### src/rtl/uart_rx_pkg.sv
// Shared definitions for the UART receiver: FSM state encoding, minimum legal
// configuration, and the placement of the three-edge majority-vote window.
package uart_rx_pkg;

  localparam int MIN_PRESCALE   = 4;
  localparam int MIN_FRAME_BITS = 2;

  // Window spans mid-SAMPLE_PRE .. mid+SAMPLE_POST
  localparam int SAMPLE_PRE  = 1;
  localparam int SAMPLE_POST = 1;

  typedef enum logic [1:0] {
    IDLE = 2'd0,
    RUN  = 2'd1,
    HOLD = 2'd2,
    ERR  = 2'd3
  } edge_bit_state_t;

endpackage

### src/rtl/uart_sample_window.sv
// Decodes the mid-bit sample window and its index from the latched prescale
// and the current edge count; purely combinational.
module uart_sample_window #(
  parameter int PRESCALE_W = 6
) (
  input  logic                  i_run,
  input  logic [PRESCALE_W-1:0] i_ps_q,
  input  logic [PRESCALE_W-1:0] i_edge_cnt,
  output logic                  o_sample_stb,
  output logic [1:0]            o_sample_idx
);
  import uart_rx_pkg::*;

  // One extra bit so mid+1 never wraps for the largest prescale
  logic [PRESCALE_W:0] w_mid;
  logic [PRESCALE_W:0] w_lo;
  logic [PRESCALE_W:0] w_hi;
  logic [PRESCALE_W:0] w_edge;
  logic [1:0]          w_idx;
  logic                w_in_win;

  assign w_mid    = {1'b0, (i_ps_q >> 1)};
  assign w_lo     = w_mid - (PRESCALE_W+1)'(SAMPLE_PRE);
  assign w_hi     = w_mid + (PRESCALE_W+1)'(SAMPLE_POST);
  assign w_edge   = {1'b0, i_edge_cnt};
  assign w_idx    = 2'(w_edge - w_lo);
  assign w_in_win = i_run && (w_edge >= w_lo) && (w_edge <= w_hi);

  // Window strobe and index, forced to zero outside the window
  always_comb begin
    o_sample_stb = 1'b0;
    o_sample_idx = 2'd0;
    if (w_in_win) begin
      o_sample_stb = 1'b1;
      o_sample_idx = w_idx;
    end else begin
      o_sample_stb = 1'b0;
      o_sample_idx = 2'd0;
    end
  end

endmodule

### src/rtl/uart_rx_edge_bit_timer.sv
// Bit-timing engine for the UART receiver: counts oversampling edges per bit
// and bits per frame, with configuration captured at frame start.
module uart_rx_edge_bit_timer #(
  parameter int PRESCALE_W = 6,
  parameter int BIT_CNT_W  = 4
) (
  input  logic                  CLK,
  input  logic                  RST,
  input  logic                  enable,
  input  logic [PRESCALE_W-1:0] prescale,
  input  logic [BIT_CNT_W-1:0]  frame_bits,
  output logic [PRESCALE_W-1:0] edge_cnt,
  output logic [BIT_CNT_W-1:0]  bit_cnt,
  output logic                  sample_stb,
  output logic [1:0]            sample_idx,
  output logic                  bit_done,
  output logic                  frame_done,
  output logic                  cfg_err
);
  import uart_rx_pkg::*;

  edge_bit_state_t       r_state, w_state_nxt;
  logic [PRESCALE_W-1:0] r_ps_q, w_ps_nxt;
  logic [BIT_CNT_W-1:0]  r_fb_q, w_fb_nxt;
  logic [PRESCALE_W-1:0] r_edge_cnt, w_edge_nxt;
  logic [BIT_CNT_W-1:0]  r_bit_cnt, w_bit_nxt;
  logic                  r_bit_done, w_bit_done_nxt;
  logic                  r_frame_done, w_frame_done_nxt;
  logic                  r_cfg_err, w_cfg_err_nxt;
  logic                  w_cfg_ok, w_edge_last, w_bit_last;

  assign w_cfg_ok    = (prescale >= PRESCALE_W'(MIN_PRESCALE)) &&
                       (frame_bits >= BIT_CNT_W'(MIN_FRAME_BITS));
  assign w_edge_last = (r_edge_cnt == (r_ps_q - PRESCALE_W'(1)));
  assign w_bit_last  = (r_bit_cnt == (r_fb_q - BIT_CNT_W'(1)));

  // Next-state, config capture, counter and strobe computation
  always_comb begin
    w_state_nxt      = r_state;
    w_ps_nxt         = r_ps_q;
    w_fb_nxt         = r_fb_q;
    w_edge_nxt       = r_edge_cnt;
    w_bit_nxt        = r_bit_cnt;
    w_bit_done_nxt   = 1'b0;
    w_frame_done_nxt = 1'b0;
    w_cfg_err_nxt    = r_cfg_err;
    if (!enable) begin
      w_state_nxt   = IDLE;
      w_edge_nxt    = '0;
      w_bit_nxt     = '0;
      w_cfg_err_nxt = 1'b0;
    end else begin
      case (r_state)
        IDLE: begin
          w_ps_nxt   = prescale;
          w_fb_nxt   = frame_bits;
          w_edge_nxt = '0;
          w_bit_nxt  = '0;
          if (w_cfg_ok) begin
            w_state_nxt = RUN;
          end else begin
            w_state_nxt   = ERR;
            w_cfg_err_nxt = 1'b1;
          end
        end
        RUN: begin
          if (w_edge_last) begin
            w_edge_nxt     = '0;
            w_bit_done_nxt = 1'b1;
            if (w_bit_last) begin
              // Saturate at fb_q so HOLD reports the full frame length
              w_bit_nxt        = r_fb_q;
              w_frame_done_nxt = 1'b1;
              w_state_nxt      = HOLD;
            end else begin
              w_bit_nxt = r_bit_cnt + BIT_CNT_W'(1);
            end
          end else begin
            w_edge_nxt = r_edge_cnt + PRESCALE_W'(1);
          end
        end
        HOLD: begin
          w_state_nxt = HOLD;
        end
        ERR: begin
          w_edge_nxt    = '0;
          w_bit_nxt     = '0;
          w_cfg_err_nxt = 1'b1;
        end
        default: begin
          w_state_nxt = IDLE;
          w_edge_nxt  = '0;
          w_bit_nxt   = '0;
        end
      endcase
    end
  end

  // State, configuration and counter registers
  always_ff @(posedge CLK or negedge RST) begin
    if (!RST) begin
      r_state      <= IDLE;
      r_ps_q       <= '0;
      r_fb_q       <= '0;
      r_edge_cnt   <= '0;
      r_bit_cnt    <= '0;
      r_bit_done   <= 1'b0;
      r_frame_done <= 1'b0;
      r_cfg_err    <= 1'b0;
    end else begin
      r_state      <= w_state_nxt;
      r_ps_q       <= w_ps_nxt;
      r_fb_q       <= w_fb_nxt;
      r_edge_cnt   <= w_edge_nxt;
      r_bit_cnt    <= w_bit_nxt;
      r_bit_done   <= w_bit_done_nxt;
      r_frame_done <= w_frame_done_nxt;
      r_cfg_err    <= w_cfg_err_nxt;
    end
  end

  uart_sample_window #(
    .PRESCALE_W (PRESCALE_W)
  ) u_sample_window (
    .i_run        (r_state == RUN),
    .i_ps_q       (r_ps_q),
    .i_edge_cnt   (r_edge_cnt),
    .o_sample_stb (sample_stb),
    .o_sample_idx (sample_idx)
  );

  assign edge_cnt   = r_edge_cnt;
  assign bit_cnt    = r_bit_cnt;
  assign bit_done   = r_bit_done;
  assign frame_done = r_frame_done;
  assign cfg_err    = r_cfg_err;

endmodule

### config.mk
export PLATFORM = ihp-sg13g2
export DESIGN_NAME = uart_rx_edge_bit_timer
export DESIGN_NICKNAME = d
export VERILOG_FILES = /design/src/rtl/uart_rx_pkg.sv /design/src/rtl/uart_sample_window.sv /design/src/rtl/uart_rx_edge_bit_timer.sv
export SDC_FILE = /design/constraint.sdc
export NUM_CORES = 1
export LEC_CHECK = 0
export BUFFER_PORTS_ARGS = -buffer_cell sg13g2_buf_2
export CORE_AREA = 18 18 106 109
export DETAILED_ROUTE_END_ITERATION = 12
export DIE_AREA = 0 0 124 127
export GPL_TIMING_DRIVEN = 0
export PLACE_DENSITY = 0.67
export REMOVE_ABC_BUFFERS = 1
export SKIP_CTS_REPAIR_TIMING = 1
export SLEW_MARGIN = 20
export SYNTH_ARGS = -nofsm -noshare
export SYNTH_HDL_FRONTEND = slang
export SYNTH_SLANG_ARGS = --single-unit
### constraint.sdc
create_clock -name CLK -period 1.45 [get_ports CLK]
set_input_delay 0.435 -clock CLK [delete_from_list [all_inputs] [get_ports CLK]]
set_output_delay 0.435 -clock CLK [all_outputs]
set_load 0.01 [all_outputs]
* Yosys cells after proc, flatten, opt, wreduce, memory -nomap -nowiden
Index checks and enable logic that the tools add are counted.
Storage, ports and cells: word-level logic and storage cells 63, input bits 13, output and inout bits 16, bits in registers 25
Operators by class: add/sub/neg operators 7, $lt $le $gt $ge 4, equal/unequal tests 11, reduce and logical (&&, ||, !) cells 9, muxes and demuxes 24
Operators by type and width (count):
- 2-to-1 mux 4 bit | 3
- 2-to-1 mux 6 bit | 2
- one-hot mux 6 bit (2 select lines) | 1
- 2-to-1 mux 1 bit | 10
- 2-to-1 mux 2 bit | 5
- != test 3 bit (second input constant) | 3
- one-hot mux 4 bit (2 select lines) | 1
- greater-or-equal comparator 6 x 7 -> 1 bit | 1
- adder 5 x 1 -> 6 bit (second input constant) | 1
- adder 6 x 1 -> 6 bit (second input constant) | 1
- == test 6 bit | 1
- greater-or-equal comparator 6 x 3 -> 1 bit (second input constant) | 1
- <= comparator 6 bit | 1
- one-hot mux 2 bit (3 select lines) | 1
- AND reduction 2 bit | 3
- subtractor 5 x 1 -> 6 bit (second input constant) | 1
- subtractor 6 x 1 -> 6 bit (second input constant) | 1
- adder 4 x 1 -> 4 bit (second input constant) | 1
- == test 2 bit (second input constant) | 2
- == test 4 bit | 1
- greater-or-equal comparator 4 x 2 -> 1 bit (second input constant) | 1
- != test 4 x 1 -> 1 bit (second input constant) | 1
- subtractor 4 x 1 -> 4 bit (second input constant) | 1
- logical AND 1 bit | 3
- other kinds (8) | 8

* Depth between registers and ports, before layout
Gate-level depths: netlist (run 1).
word-level depth 6, depth in mapped cells 9, depth with buffers taken out 6

* By module
From an unflattened synthesis (run 1), not the netlist that was laid out.
Unflattened totals: cell total of the unflattened synthesis 209, area, all modules 3285.6 µm²
Modules (own cells, without submodules):
- uart_rx_edge_bit_timer | area each 2563.6 µm², instances 1, cells an instance 151, seq. area each 1224.7 µm²
- uart_sample_window | area each 722.1 µm², instances 1, cells an instance 58, seq. area each 0.0 µm²

* Least setup slack after synthesis (run 1)
OpenSTA, ideal clock, no wires.
path kind register -> output, start point reg r_edge_cnt[1] (netlist: edge_cnt[1]), end point out sample_idx[0], slack -0.217 ns, cell stages (with the launch flop) 8, buffers on the path 1, data required time 1.015 ns, arrival time 1.232 ns, cell sequence dfrbpq_1 buf_1 a21o_1 nand3b_1 a221oi_1 or4_1 a21oi_1 nor4_1
On the way: word-level cells in the longest chain between the ends 4, elaborated cells between the ends (all ways) 5, classes of those cells order compare: 2; mux: 1; reduce/logical: 2
Ends and longest elaborated chain:
- start: declaration | RTL line uart_rx_edge_bit_timer.sv:25 | logic [PRESCALE_W-1:0] r_edge_cnt, w_edge_nxt;
- start signal: assignment | RTL line uart_rx_edge_bit_timer.sv:114 | r_edge_cnt <= w_edge_nxt;
- greater-or-equal comparator 6 x 7 -> 1 bit | RTL line uart_sample_window.sv:27 | assign w_in_win = i_run && (w_edge >= w_lo) && (w_edge <= w_hi);
- logical AND 1 bit | RTL line uart_sample_window.sv:27
- logical AND 1 bit * | RTL line uart_sample_window.sv:27
- 2-to-1 mux 2 bit * | RTL line uart_sample_window.sv:33 | if (w_in_win) begin
- end: declaration | RTL line uart_rx_edge_bit_timer.sv:15 | output logic [1:0] sample_idx,
Every way passes the cells marked *; elsewhere a longest branch is shown, timed or not.

* Worst setup path after layout (run 1)
start point reg r_ps_q[2], end point out sample_idx[1]
On the way: word-level cells in the longest chain between the ends 5, elaborated cells between the ends (all ways) 8, classes of those cells add/sub: 3; order compare: 2; mux: 1; reduce/logical: 2
Ends and longest elaborated chain:
- start: declaration | RTL line uart_rx_edge_bit_timer.sv:23 | logic [PRESCALE_W-1:0] r_ps_q, w_ps_nxt;
- start signal: assignment | RTL line uart_rx_edge_bit_timer.sv:112 | r_ps_q <= w_ps_nxt;
- subtractor 5 x 1 -> 6 bit | RTL line uart_sample_window.sv:23 | assign w_lo = w_mid - (PRESCALE_W+1)'(SAMPLE_PRE);
- greater-or-equal comparator 6 x 7 -> 1 bit | RTL line uart_sample_window.sv:27
- logical AND 1 bit (2 in series) | RTL line uart_sample_window.sv:27
- 2-to-1 mux 2 bit * | RTL line uart_sample_window.sv:33
Marked as above.

==> results of run 1 <==
[critical path: cells and delay by family, from the launching register on]
family,cells,cell delay [ps]
AOI/OAI and AO/OA,2,150
and+or+nand+nor,3,300
muxes,1,160
buffers and inverters,4,410
DFF,1,200
[metal layers]
metal   track usage  up-vias  part of all wire
Metal1            -      991                 -
Metal2        0.167      896              0.57
Metal3       0.0943       41              0.41
Metal4            0        0             0.018
Metal5            0        -                 0
[worst max-delay path by stage]
stage	cells after the start	to	from
floorplan	6	sample_idx[0]	r_ps_q[2]
detailed placement	9	sample_idx[0]	r_ps_q[1]
finish	10	sample_idx[1]	r_ps_q[2]
global route	10	sample_idx[1]	r_ps_q[4]
CTS	9	sample_idx[0]	r_ps_q[1]
global placement	7	sample_idx[0]	r_ps_q[2]
[sequential cells by signal (all words and copies together), names as in the netlist]
signal      flops
edge_cnt        6
r_ps_q          6
bit_cnt         4
r_fb_q          4
r_state         2
bit_done        1
cfg_err         1
frame_done      1
[cells in the final DEF (no fill, tap or decap), types with 4 or more instances in the layout]
master / instances
sg13g2_a21o_1: 4
sg13g2_a21oi_1: 12
sg13g2_a221oi_1: 7
sg13g2_a22oi_1: 6
sg13g2_and2_1: 9
sg13g2_buf_1: 25
sg13g2_buf_2: 38
sg13g2_buf_4: 8
sg13g2_buf_8: 8
sg13g2_dfrbpq_1: 20
sg13g2_dfrbpq_2: 5
sg13g2_inv_1: 9
sg13g2_mux2_1: 12
sg13g2_nand2_1: 21
sg13g2_nand2b_1: 8
sg13g2_nand3_1: 8
sg13g2_nand3b_1: 4
sg13g2_nand4_1: 5
sg13g2_nor2_1: 14
sg13g2_nor2b_1: 4
sg13g2_nor3_1: 7
sg13g2_nor4_1: 4
sg13g2_nor4_2: 5
sg13g2_o21ai_1: 24
sg13g2_or4_1: 6
sg13g2_xnor2_1: 8
[power breakdown]
part	switching (µW)	internal, µW
Combinational	298	304
Clock	148	134
Sequential	70.2	1040
Total	517	1480
[logic make-up (layout without fill, tap and decap cells)]
family          count (synthesis)  after routing  share of synthesized area
buf+inv                        26             91                     0.0685
flops                          25             25                      0.361
compound gates                 54             54                      0.163
xor+xnor                       10             10                     0.0428
mux                            12             12                     0.0642
simple gates                  109            109                      0.300
[cell type report]
cell class              instances  area (µm²)  share of cell area
clock buffers                   5        72.6              0.0175
multi-input cells             185        2010               0.485
clock inverters                 3        16.3             0.00393
flip-flops and latches         25        1230               0.297
repair buffers                 74         758               0.183
inverters                       9        58.1              0.0140
[metrics by stage]
| stage | util | total power [µW] | hold WS [ps] |
|---|---|---|---|
| after CTS | 0.492 | 1850 | 335 |
| after detailed placement | 0.481 | 1570 | 320 |
| after floorplan | - | 1410 | 307 |
| after global placement | 0.456 | 1530 | 313 |
| after global routing | 0.547 | 2090 | 359 |
| final | 0.547 | 2000 | 328 |
==> reports/summary.md, run 1 <==
Dividing the detail-routed via count by the number of cells gives 6.41. The clock arrives with 4.99 ps of skew. The clock-pin slew reported for the worst setup and hold paths after clock tree synthesis came out at 50 ps. Sorting the synthesized cells by area gives the leading types as sg13g2_dfrbpq_1 (36%), sg13g2_mux2_1 (6.4%), sg13g2_o21ai_1 (6.4%), sg13g2_nand2_1 (4.9%), sg13g2_a21oi_1 (3.5%). For this floorplan the total number of well-tap instances is 0. The wire-length estimate of the detail-placed layout is 5470 µm. The number of remaining DRC errors came out at 0. The post-synthesis average cell area was 14.4 µm²; the number of cell instances on the worst register-to-register path was 10. Worst relative slew slack: 0.859.

STA classifies the critical path startpoint as a register. The logs give 0.0157 mm² for the floorplan die area and 0.00415 mm² for the final design instance area without fill. Clock latency on the worst-skew pair, taken at its later pin, is 190 ps. TritonCTS built the clock tree.

The tools report the placed instance count as 273. The final reports fail on setup timing. STA classifies the critical path endpoint as an output pin.

The tools report the endpoint of the worst hold path as cfg_err. For this design, the slowest cell found on the critical path is sg13g2_dfrbpq_2. For the synthesized netlist cell count, the log shows 236. The tools report the total grt overflow as 0. The routability congestion estimate was 0.460. Dividing the detail-routed wire length by the instance count gives 24.9 µm. Of all cell types, the one taking the most synthesized area is sg13g2_dfrbpq_1. The final layout contains 313 nets. The logs give 0 for the number of hold-slack violations in the final timing report and 11600 µm for the first-pass GRT wire length. The number of clock buffers added by TritonCTS is 5. The run gives 0 as the count of antenna diodes in the layout.

The tools report the end of the worst register-to-register path as frame_done. The routed length on Metal3 is 3080 µm. During I/O placement, the number of pins put on the boundary was 29.

Clock tree synthesis found a total of 25 sinks. Measured along the y axis, the die boundary spans 127 µm. Among all flip-flop cells after synthesis, the most frequent one is sg13g2_dfrbpq_1. STA puts the critical path data required time at 1020 ps.

The final critical-path share of the clock period works out to 1.27. The type of the setup path with the least slack is reg -> out. The tools report the max-cap violation count as 0. Setup repair after global routing could not meet its margin everywhere. In this run the standard cell core region covers 0.00760 mm². Overall track demand over capacity in global routing: 0.0629.

The number of synthesized register bits is 25, and the max-fanout violation count is 0. After synthesis the cells add up to 0.00339 mm². Wire segments on Metal4 add up to 134 µm in the final route.

The share of the synthesized area in the top cell type works out to 0.361. The finished layout holds 301 standard cells, fillers aside. The run gives 5.60 mV as the largest voltage drop on the vdd net. Pin count of the biggest net entering global routing: 9. The most common cell in the netlist is sg13g2_dfrbpq_1. The worst hold path begins at cfg_err.

Number of port buffers: 28. Ranked by instance count, the synthesized netlist is headed by sg13g2_dfrbpq_1 (25), sg13g2_o21ai_1 (24), sg13g2_nand2_1 (23). Most frequent cell on the critical path: sg13g2_buf_2. The tools report the fmax as 543 MHz.

The tightest min-delay check is of the reg -> reg type. Before CTS, the worst setup slack after placement is -455 ps. Power density over the cells: 481 mW/mm².

Walking the worst path, the cells encountered are buf_8, nand4_1, buf_4, mux2_1, nor2_2, a22oi_1, o21ai_1, buf_2, nor4_2, buf_2. For the worst setup path, the data arrival time is 1410 ps. CTS root buffer: sg13g2_buf_4. The maximum fanout along the worst path is 5.

The routed design has 7490 µm of wire. The sequential element share of the synthesized area came out at 0.361. The longest clock path from root to sink contains 2 buffers. The filler cell count came out at 452. The final-report setup violation count is 17, and the final critical-path required period is 1840 ps.

The startpoint identified for the worst register-to-register timing path is r_ps_q[2]. The layout-stage area growth over the synthesis result works out to 22.4%. Total leakage power: 0.235 µW. For the pin with the worst max-slew slack, the measured transition is 353 ps.

The run finished, with violations left. The count of warnings emitted by yosys is 1. The initial standard-cell utilization of the core came out at 0.446. For the Metal2 routed wirelength after detailed routing, the log shows 4270 µm. For flop-to-flop paths, the worst setup slack is -250 ps. The count of standard-cell rows was 23; the final worst slack was -393 ps.

The post-route setup TNS is -3240 ps, and the largest stage delay on the critical path is 200 ps. The final max-slew violation count was 0; the number of antenna-violating nets in the routed design was 0. Via count of the first global-routing pass: 1857. CTS built an H-tree with a depth of 2.

The via total after detailed routing came out at 1928. Number of iterations in the first detailed-routing pass: 4. The die is 124 µm wide. The fraction of final layout cells sized beyond drive strength 1 came out at 0.249.

The number of unique standard cell types used by synthesis was 29; the cell area reported after detailed placement was 0.00365 mm². The number of antenna violations at the first check in global routing came out at 0. The worst hold path passes through 2 cells. The tools report the number of DRC markers in iteration 0 as 131.
Note: power is estimated with default switching activity, not from simulation.
==> inputs of run 2 (changes only) <==
--- a/config.mk
+++ b/config.mk
@@ -10,7 +10,7 @@
 export DETAILED_ROUTE_END_ITERATION = 12
 export DIE_AREA = 0 0 124 127
 export GPL_TIMING_DRIVEN = 0
-export PLACE_DENSITY = 0.67
+export PLACE_DENSITY = 0.79
 export REMOVE_ABC_BUFFERS = 1
 export SKIP_CTS_REPAIR_TIMING = 1
 export SLEW_MARGIN = 20
==> reports/summary.md, run 2 (same netlist as run 1, synthesis figures left out) <==
The run finished, with violations left. The final reports fail on setup timing. The die outline height is 127 µm. For this design the static power due to leakage is 0.235 µW. Maximum fanout along the worst path: 8. On the final layout, the worst clock skew is 4.21 ps. The signal on the critical path passes through buf_8, nand4_1, buf_4, mux2_1, nor2_1, a22oi_1, o21ai_1, buf_2, nor4_2, buf_2. First-pass GRT wire length: 11300 µm. The kind of cell adding the most delay to the critical path is buffers and inverters. The type of the setup path with the least slack was reg -> out. The switching share of total power was 0.260. The layout has 445 filler cells. STA classifies the critical path endpoint as an output pin. The number of tap instances is 0.

The via count of the first global-routing pass is 1854, and the largest stage delay on the critical path is 220 ps. The combinational share of power came out at 0.311. Leaving out fill and tap cells, the most frequent cells in the layout are sg13g2_buf_2 (36), sg13g2_o21ai_1 (24), sg13g2_buf_1 (23). The worst-case IR drop observed on VDD is 3.90 mV. The internal power of the cells totals 1500 µW.

The logs give 0.0157 mm² for the floorplan die area and 0.0626 for the overall track demand over capacity in global routing. Compared with the post-synthesis result, the final layout area differs by 22.9%. The count of standard-cell rows is 23, and the fmax is 534 MHz. The worst reg-to-reg setup slack came out at -240 ps. The run gives 0 as the number of hold-slack violations in the final timing report.

After routing, the total negative slack on setup checks comes to -2150 ps. Counting tap cells, the placed design contains a total of 272 instances. The worst hold path terminates at cfg_err. No sink is reached through more buffers than the 2 on the longest clock path.

The width of the die works out to 124 µm. The power density over the cells works out to 487 mW/mm². The count of nets after finishing is 310.

In the routed layout, each cell is associated on average with a via count of 6.45. Final worst slack: -422 ps. The number of cell instances on the worst register-to-register path was 12; the max-fanout violation count was 0.

The tools report the end of the worst register-to-register path as r_state[1]. For the power dissipated by switching net loads, the log shows 528 µW. For the number of antenna violations at the first check in global routing, the log shows 0.

The final critical-path required period is 1870 ps, and the number of DRC markers in iteration 0 is 139. Clock latency on the worst-skew pair, taken at its later pin, is 200 ps. The HPWL after detailed placement is 5420 µm. The worst relative slew slack was 0.838; the routability congestion estimate was 0.477. The run gives 29 as the boundary pin count.

The routed design has 7430 µm of wire. TritonCTS built the clock tree. Entering global routing, the biggest net connects 9 pins. The run gives 0.00364 mm² as the cell area reported after detailed placement. The tools report the proportion of power drawn by flip-flops and latches as 0.545. Total grt overflow: 0. The number of remaining DRC errors came out at 0. The tools report the source of the worst register-to-register timing path as r_ps_q[1].

The number of port buffers was 28; the endpoint required time on the critical path was 1020 ps. The count of antenna diodes in the layout was 0; the max-cap violation count was 0. After detailed routing, the average wire length per cell comes to 24.9 µm. The class of the worst hold path was reg -> reg. The total buffers and inverters traversed by the critical path works out to 4. The tools report the total CTS buffers as 5.

Element type at the critical path start: a register. For the pin with the worst max-slew slack, the measured transition is 406 ps. The final design instance area without fill was 0.00417 mm². CTS placed an instance of sg13g2_buf_4 at the clock tree root. The clock net in this run drives a total of 25 sinks.

The pre-antenna-repair detailed-routing pass consisted of 4 iterations. The fraction of final layout cells sized beyond drive strength 1 is 0.238. The floorplan step defined a core boundary enclosing 0.00760 mm². Most frequent cell on the critical path: sg13g2_buf_2.

The final critical-path share of the clock period came out at 1.29. After the flow finishes, the layout carries non-filler instances totaling 298. Setup repair after global routing could not meet its margin everywhere.

Clock-pin slew was measured on the worst setup and hold paths at 50 ps. The via total after detailed routing came out at 1923. The worst-path cell with the longest stage delay is sg13g2_dfrbpq_2. The library cell used most frequently in the layout, excluding fill and tap cells, is sg13g2_buf_2. Startpoint of the worst hold path: cfg_err. The initial standard-cell utilization of the core is 0.446.

The count of nets left with antenna violations once routing finished came out at 0. The final max-slew violation count came out at 0. Along the worst hold path, the cell count comes to 2.

The clock tree synthesis step divided the H-tree into 2 levels. Setup violations remaining at the end of the flow were counted as 12. The run gives 0.144 as the clock network power share. Data arrives at the worst endpoint at 1440 ps.
## run 2: changes by cell type in the layout (fill, tap and decap cells not counted), moves of 2 or more
cell / before / now
sg13g2_buf_1: 25 / 23
sg13g2_buf_16: 0 / 2
sg13g2_buf_2: 38 / 36
sg13g2_buf_8: 8 / 6
sg13g2_inv_1: 9 / 11
## run 2: area by class of cell
type                    count  area [µm²]  share of cell area
multi-input cells         185        2010               0.482
inverters                   9        50.8              0.0122
repair buffers             71         784               0.188
clock buffers               5        72.6              0.0174
flip-flops and latches     25        1230               0.296
clock inverters             3        16.3             0.00392
## run 2: how the worst max path moves through the flow
stage	startpoint	endpoint	slack (ps)	cells past startpoint
2_1_floorplan	r_ps_q[2]	sample_idx[0]	-260	6
3_3_place_gp	r_ps_q[2]	sample_idx[0]	-520	7
3_5_place_dp	r_ps_q[2]	sample_idx[1]	-590	9
4_1_cts	r_ps_q[2]	sample_idx[1]	-820	9
5_1_grt	r_ps_q[2]	sample_idx[0]	-540	10
6_report	r_ps_q[2]	sample_idx[1]	-420	10
## run 2: metal layers
| layer | vias to the layer above | GRT usage | routed length (µm) |
|---|---|---|---|
| Metal5 | - | 0 | 0 |
| Metal4 | 0 | 0.00122 | 383 |
| Metal1 | 984 | - | - |
| Metal3 | 68 | 0.0943 | 3180 |
| Metal2 | 871 | 0.165 | 3860 |
## run 2: metrics by stage
stage	hold slack (ps)	util	power [µW]	setup slack [ps]
2_1_floorplan	307	-	1410	-262
3_3_place_gp	305	0.456	1520	-521
3_5_place_dp	307	0.480	1570	-592
4_1_cts	321	0.491	1850	-820
5_1_grt	342	0.549	2120	-537
6_report	316	0.549	2030	-422
## run 2: power by group through the flow
stage | Combinational, µW | Clock [µW] | Sequential (µW)
after floorplan | 287 | 0 | 1130
after global placement | 363 | 0 | 1160
after detailed placement | 465 | 0 | 1110
after CTS | 468 | 292 | 1090
after global routing | 686 | 319 | 1110
final | 631 | 291 | 1110
## run 2: worst min-delay path, cell delays in order, from the launching register on
cell and delay, ps:
sg13g2_dfrbpq_1 180, sg13g2_a21oi_1 50, sg13g2_a21oi_1 60
==> inputs of run 3 (changes only) <==
--- a/config.mk
+++ b/config.mk
@@ -5,14 +5,13 @@
 export SDC_FILE = /design/constraint.sdc
 export NUM_CORES = 1
 export LEC_CHECK = 0
-export BUFFER_PORTS_ARGS = -buffer_cell sg13g2_buf_2
+export BUFFER_PORTS_ARGS = -buffer_cell sg13g2_buf_4
 export CORE_AREA = 18 18 106 109
 export DETAILED_ROUTE_END_ITERATION = 12
 export DIE_AREA = 0 0 124 127
 export GPL_TIMING_DRIVEN = 0
 export PLACE_DENSITY = 0.79
 export REMOVE_ABC_BUFFERS = 1
-export SKIP_CTS_REPAIR_TIMING = 1
 export SLEW_MARGIN = 20
 export SYNTH_ARGS = -nofsm -noshare
 export SYNTH_HDL_FRONTEND = slang
==> reports/summary.md, run 3 (same netlist as run 1, synthesis figures left out) <==
The run finished, with violations left. The final reports fail on setup timing. Of all nets on the critical path, the largest fanout is 7. The first global-routing pass estimated 12200 µm of wire. The via count of the first global-routing pass is 1934, and the fraction of final layout cells sized beyond drive strength 1 is 0.267. Setup repair after global routing could not meet its margin everywhere.

Number of hold buffers added after CTS: 0. The routed layout has 1997 vias. Power density over the cells: 467 mW/mm². The layout has 424 filler cells. At the worst endpoint, the required time is 1020 ps.

The number of antenna violations at the first check in global routing was 0; the total CTS buffers was 5. The Metal3 usage in global routing is 0.0950. The final critical-path share of the clock period is 1.35, and the final wirelength is 7600 µm. The total buffers and inverters traversed by the critical path works out to 3.

Number of tap instances: 0. The internal power of the cells totals 1530 µW. The power dissipated by switching net loads came out at 529 µW. Leaving out fill and tap cells, the most frequent cell in the layout is sg13g2_buf_4. The total grt overflow is 0, and the count of standard-cell rows is 23.

The setup clock skew after layout was 5.90 ps. Final design instance area without fill: 0.00441 mm². The routability congestion estimate is 0.476, and the non-filler instance count after layout is 300.

The worst path in the final design needs a cycle of 1950 ps, including I/O delays and setup. Element type at the critical path start: a register. Setup violations remaining at the end of the flow were counted as 10. The tree built by TritonCTS fans out to 25 sinks.

The min-delay analysis places its worst path in the category reg -> reg. The clock-pin slew reported for the worst setup and hold paths after clock tree synthesis came out at 50 ps. The number of port buffers was 28; the total chip power was 2060 µW. Post-route setup TNS: -1720 ps. The floorplan step set the die width to 124 µm. The total area inside the core boundary comes to 0.00760 mm². The placed instances occupy a cell area of 0.00380 mm².

The tree is rooted in a sg13g2_buf_4. The die covers 0.0157 mm². The count of nets after finishing is 312, and the fmax is 512 MHz.

The kind of cell with the highest combined delay along the critical path is simple AND/OR/NAND/NOR gates. In this run, the number of DRC markers left after iteration 0 of detailed routing was 219. The clock tree synthesis step divided the H-tree into 2 levels. For the Metal4 global-route usage, the log shows 0. The proportion of power drawn by flip-flops and latches is 0.543, and the Metal2 layer usage reported by global route is 0.188. The final worst slack is -501 ps. The insertion delay to the later sink of the worst-skew pair is 200 ps, and the count of antenna diodes in the layout is 0. The detailed-placement wirelength estimate came out at 5130 µm.

TritonCTS built the clock tree. The layer flagged by global routing as most heavily used is Metal2. The signal on the critical path passes through buf_8, buf_16, nor4_2, nand2_1, a221oi_1, or4_1, a21oi_2, nor4_2, buf_4. Worst relative slew slack: 0.869.

Registers take 0.00124 mm². The transition at the pin with the smallest max-transition slack is 329 ps. The worst setup path is captured at an output pin. In the routed layout, each cell is associated on average with a via count of 6.66.

For the max-fanout violation count, the log shows 0. The total leakage power is 0.228 µW, and the overall track demand over capacity in global routing is 0.0675. For the max-cap violation count, the log shows 0. The cell that appears most often on the critical path is sg13g2_nor4_2. The run gives 0.00203 mm² as the area occupied by multi-input gates. In the routed design, unresolved DRC markers number 0. The detail route stage leaves a number of antenna-violating nets equal to 0.

The clock network power share is 0.138, and the placed instance count is 273. The largest voltage drop on the vdd net was 3.74 mV; the number of iterations in the first detailed-routing pass was 4. After detailed routing, the average wire length per cell comes to 25.3 µm.

Pin placement for this block handled 29 I/O pins. The library cells used most frequently in the layout, excluding fill and tap cells, are sg13g2_buf_4 (38), sg13g2_o21ai_1 (24), sg13g2_nand2_1 (22), sg13g2_buf_1 (22), sg13g2_dfrbpq_1 (18). The largest single stage delay on the critical path is 210 ps. For the worst endpoint data arrival time, the log shows 1520 ps. Switching share of total power: 0.257. In this run the vertical extent of the chip is 127 µm. The maximum number of buffers from clock root to sink is 2, and the initial standard-cell utilization of the core is 0.446. Number of hold-slack violations in the final timing report: 0. Worst-path cell with the longest stage delay: sg13g2_dfrbpq_2. Relative to the synthesized area, the layout overhead comes to 30.1%. The combinational share of power came out at 0.319. The final max-slew violation count is 0, and the worst-case setup slack after placement is -493 ps. The type of the setup path with the least slack was reg -> out. The tools report the pin count of the biggest net entering global routing as 9.
run 3: worst reg2reg max path: stages, from the launching register on:
cell	delay (ps)
sg13g2_dfrbpq_1	210
sg13g2_buf_4	130
sg13g2_nand2b_1	90
sg13g2_nor4_2	170
sg13g2_a221oi_1	70
sg13g2_or4_1	260
sg13g2_buf_8	100
sg13g2_buf_8	70
sg13g2_nor4_2	160
sg13g2_and3_1	150
run 3: path summary, 6_finish.rpt:
| kind | from | to | slack (ps) | cells past startpoint |
|---|---|---|---|---|
| min in group asynchronous | RST | edge_cnt[5] | 560 | 2 |
| max reg2reg | edge_cnt[4] | frame_done | -70 | 9 |
| max in group asynchronous | RST | r_ps_q[0] | 320 | 4 |
| min | cfg_err | cfg_err | 320 | 2 |
| max | r_ps_q[2] | sample_idx[1] | -500 | 9 |
| min reg2reg | cfg_err | cfg_err | 320 | 2 |
run 3: area by class of cell:
| cell class | count | share of cell area |
|---|---|---|
| Clock inverter | 3 | 0.00370 |
| Multi-Input combinational cell | 185 | 0.461 |
| Inverter | 9 | 0.0127 |
| Sequential cell | 25 | 0.280 |
| Clock buffer | 5 | 0.0164 |
| Timing Repair Buffer | 73 | 0.226 |
run 3: routing by layer:
layer / routed length, µm / vias up
Metal5: 13 / -
Metal1: - / 989
Metal2: 4050 / 885
Metal4: 517 / 4
Metal3: 3020 / 119
run 3: power groups by stage:
stage | logic [µW] | clock network, µW | registers, µW
finish | 657 | 285 | 1120
global route | 712 | 315 | 1130
CTS | 605 | 291 | 1110
detailed placement | 479 | 0 | 1100
global placement | 378 | 0 | 1160
floorplan | 287 | 0 | 1130
run 3: per-stage QoR:
stage          hold WS (ps)   util
2_1_floorplan           307      -
3_3_place_gp            310  0.476
3_5_place_dp            307  0.501
4_1_cts                 321  0.568
5_1_grt                 339  0.581
6_report                324  0.581
run 3: timing repair:
item | CTS | global route
setup buffers | 16 | 4
resized for setup | 58 | 13
setup endpoints to repair | 15 | 15
pin swaps | 19 | 11
hold endpoints to repair | 0 | 0
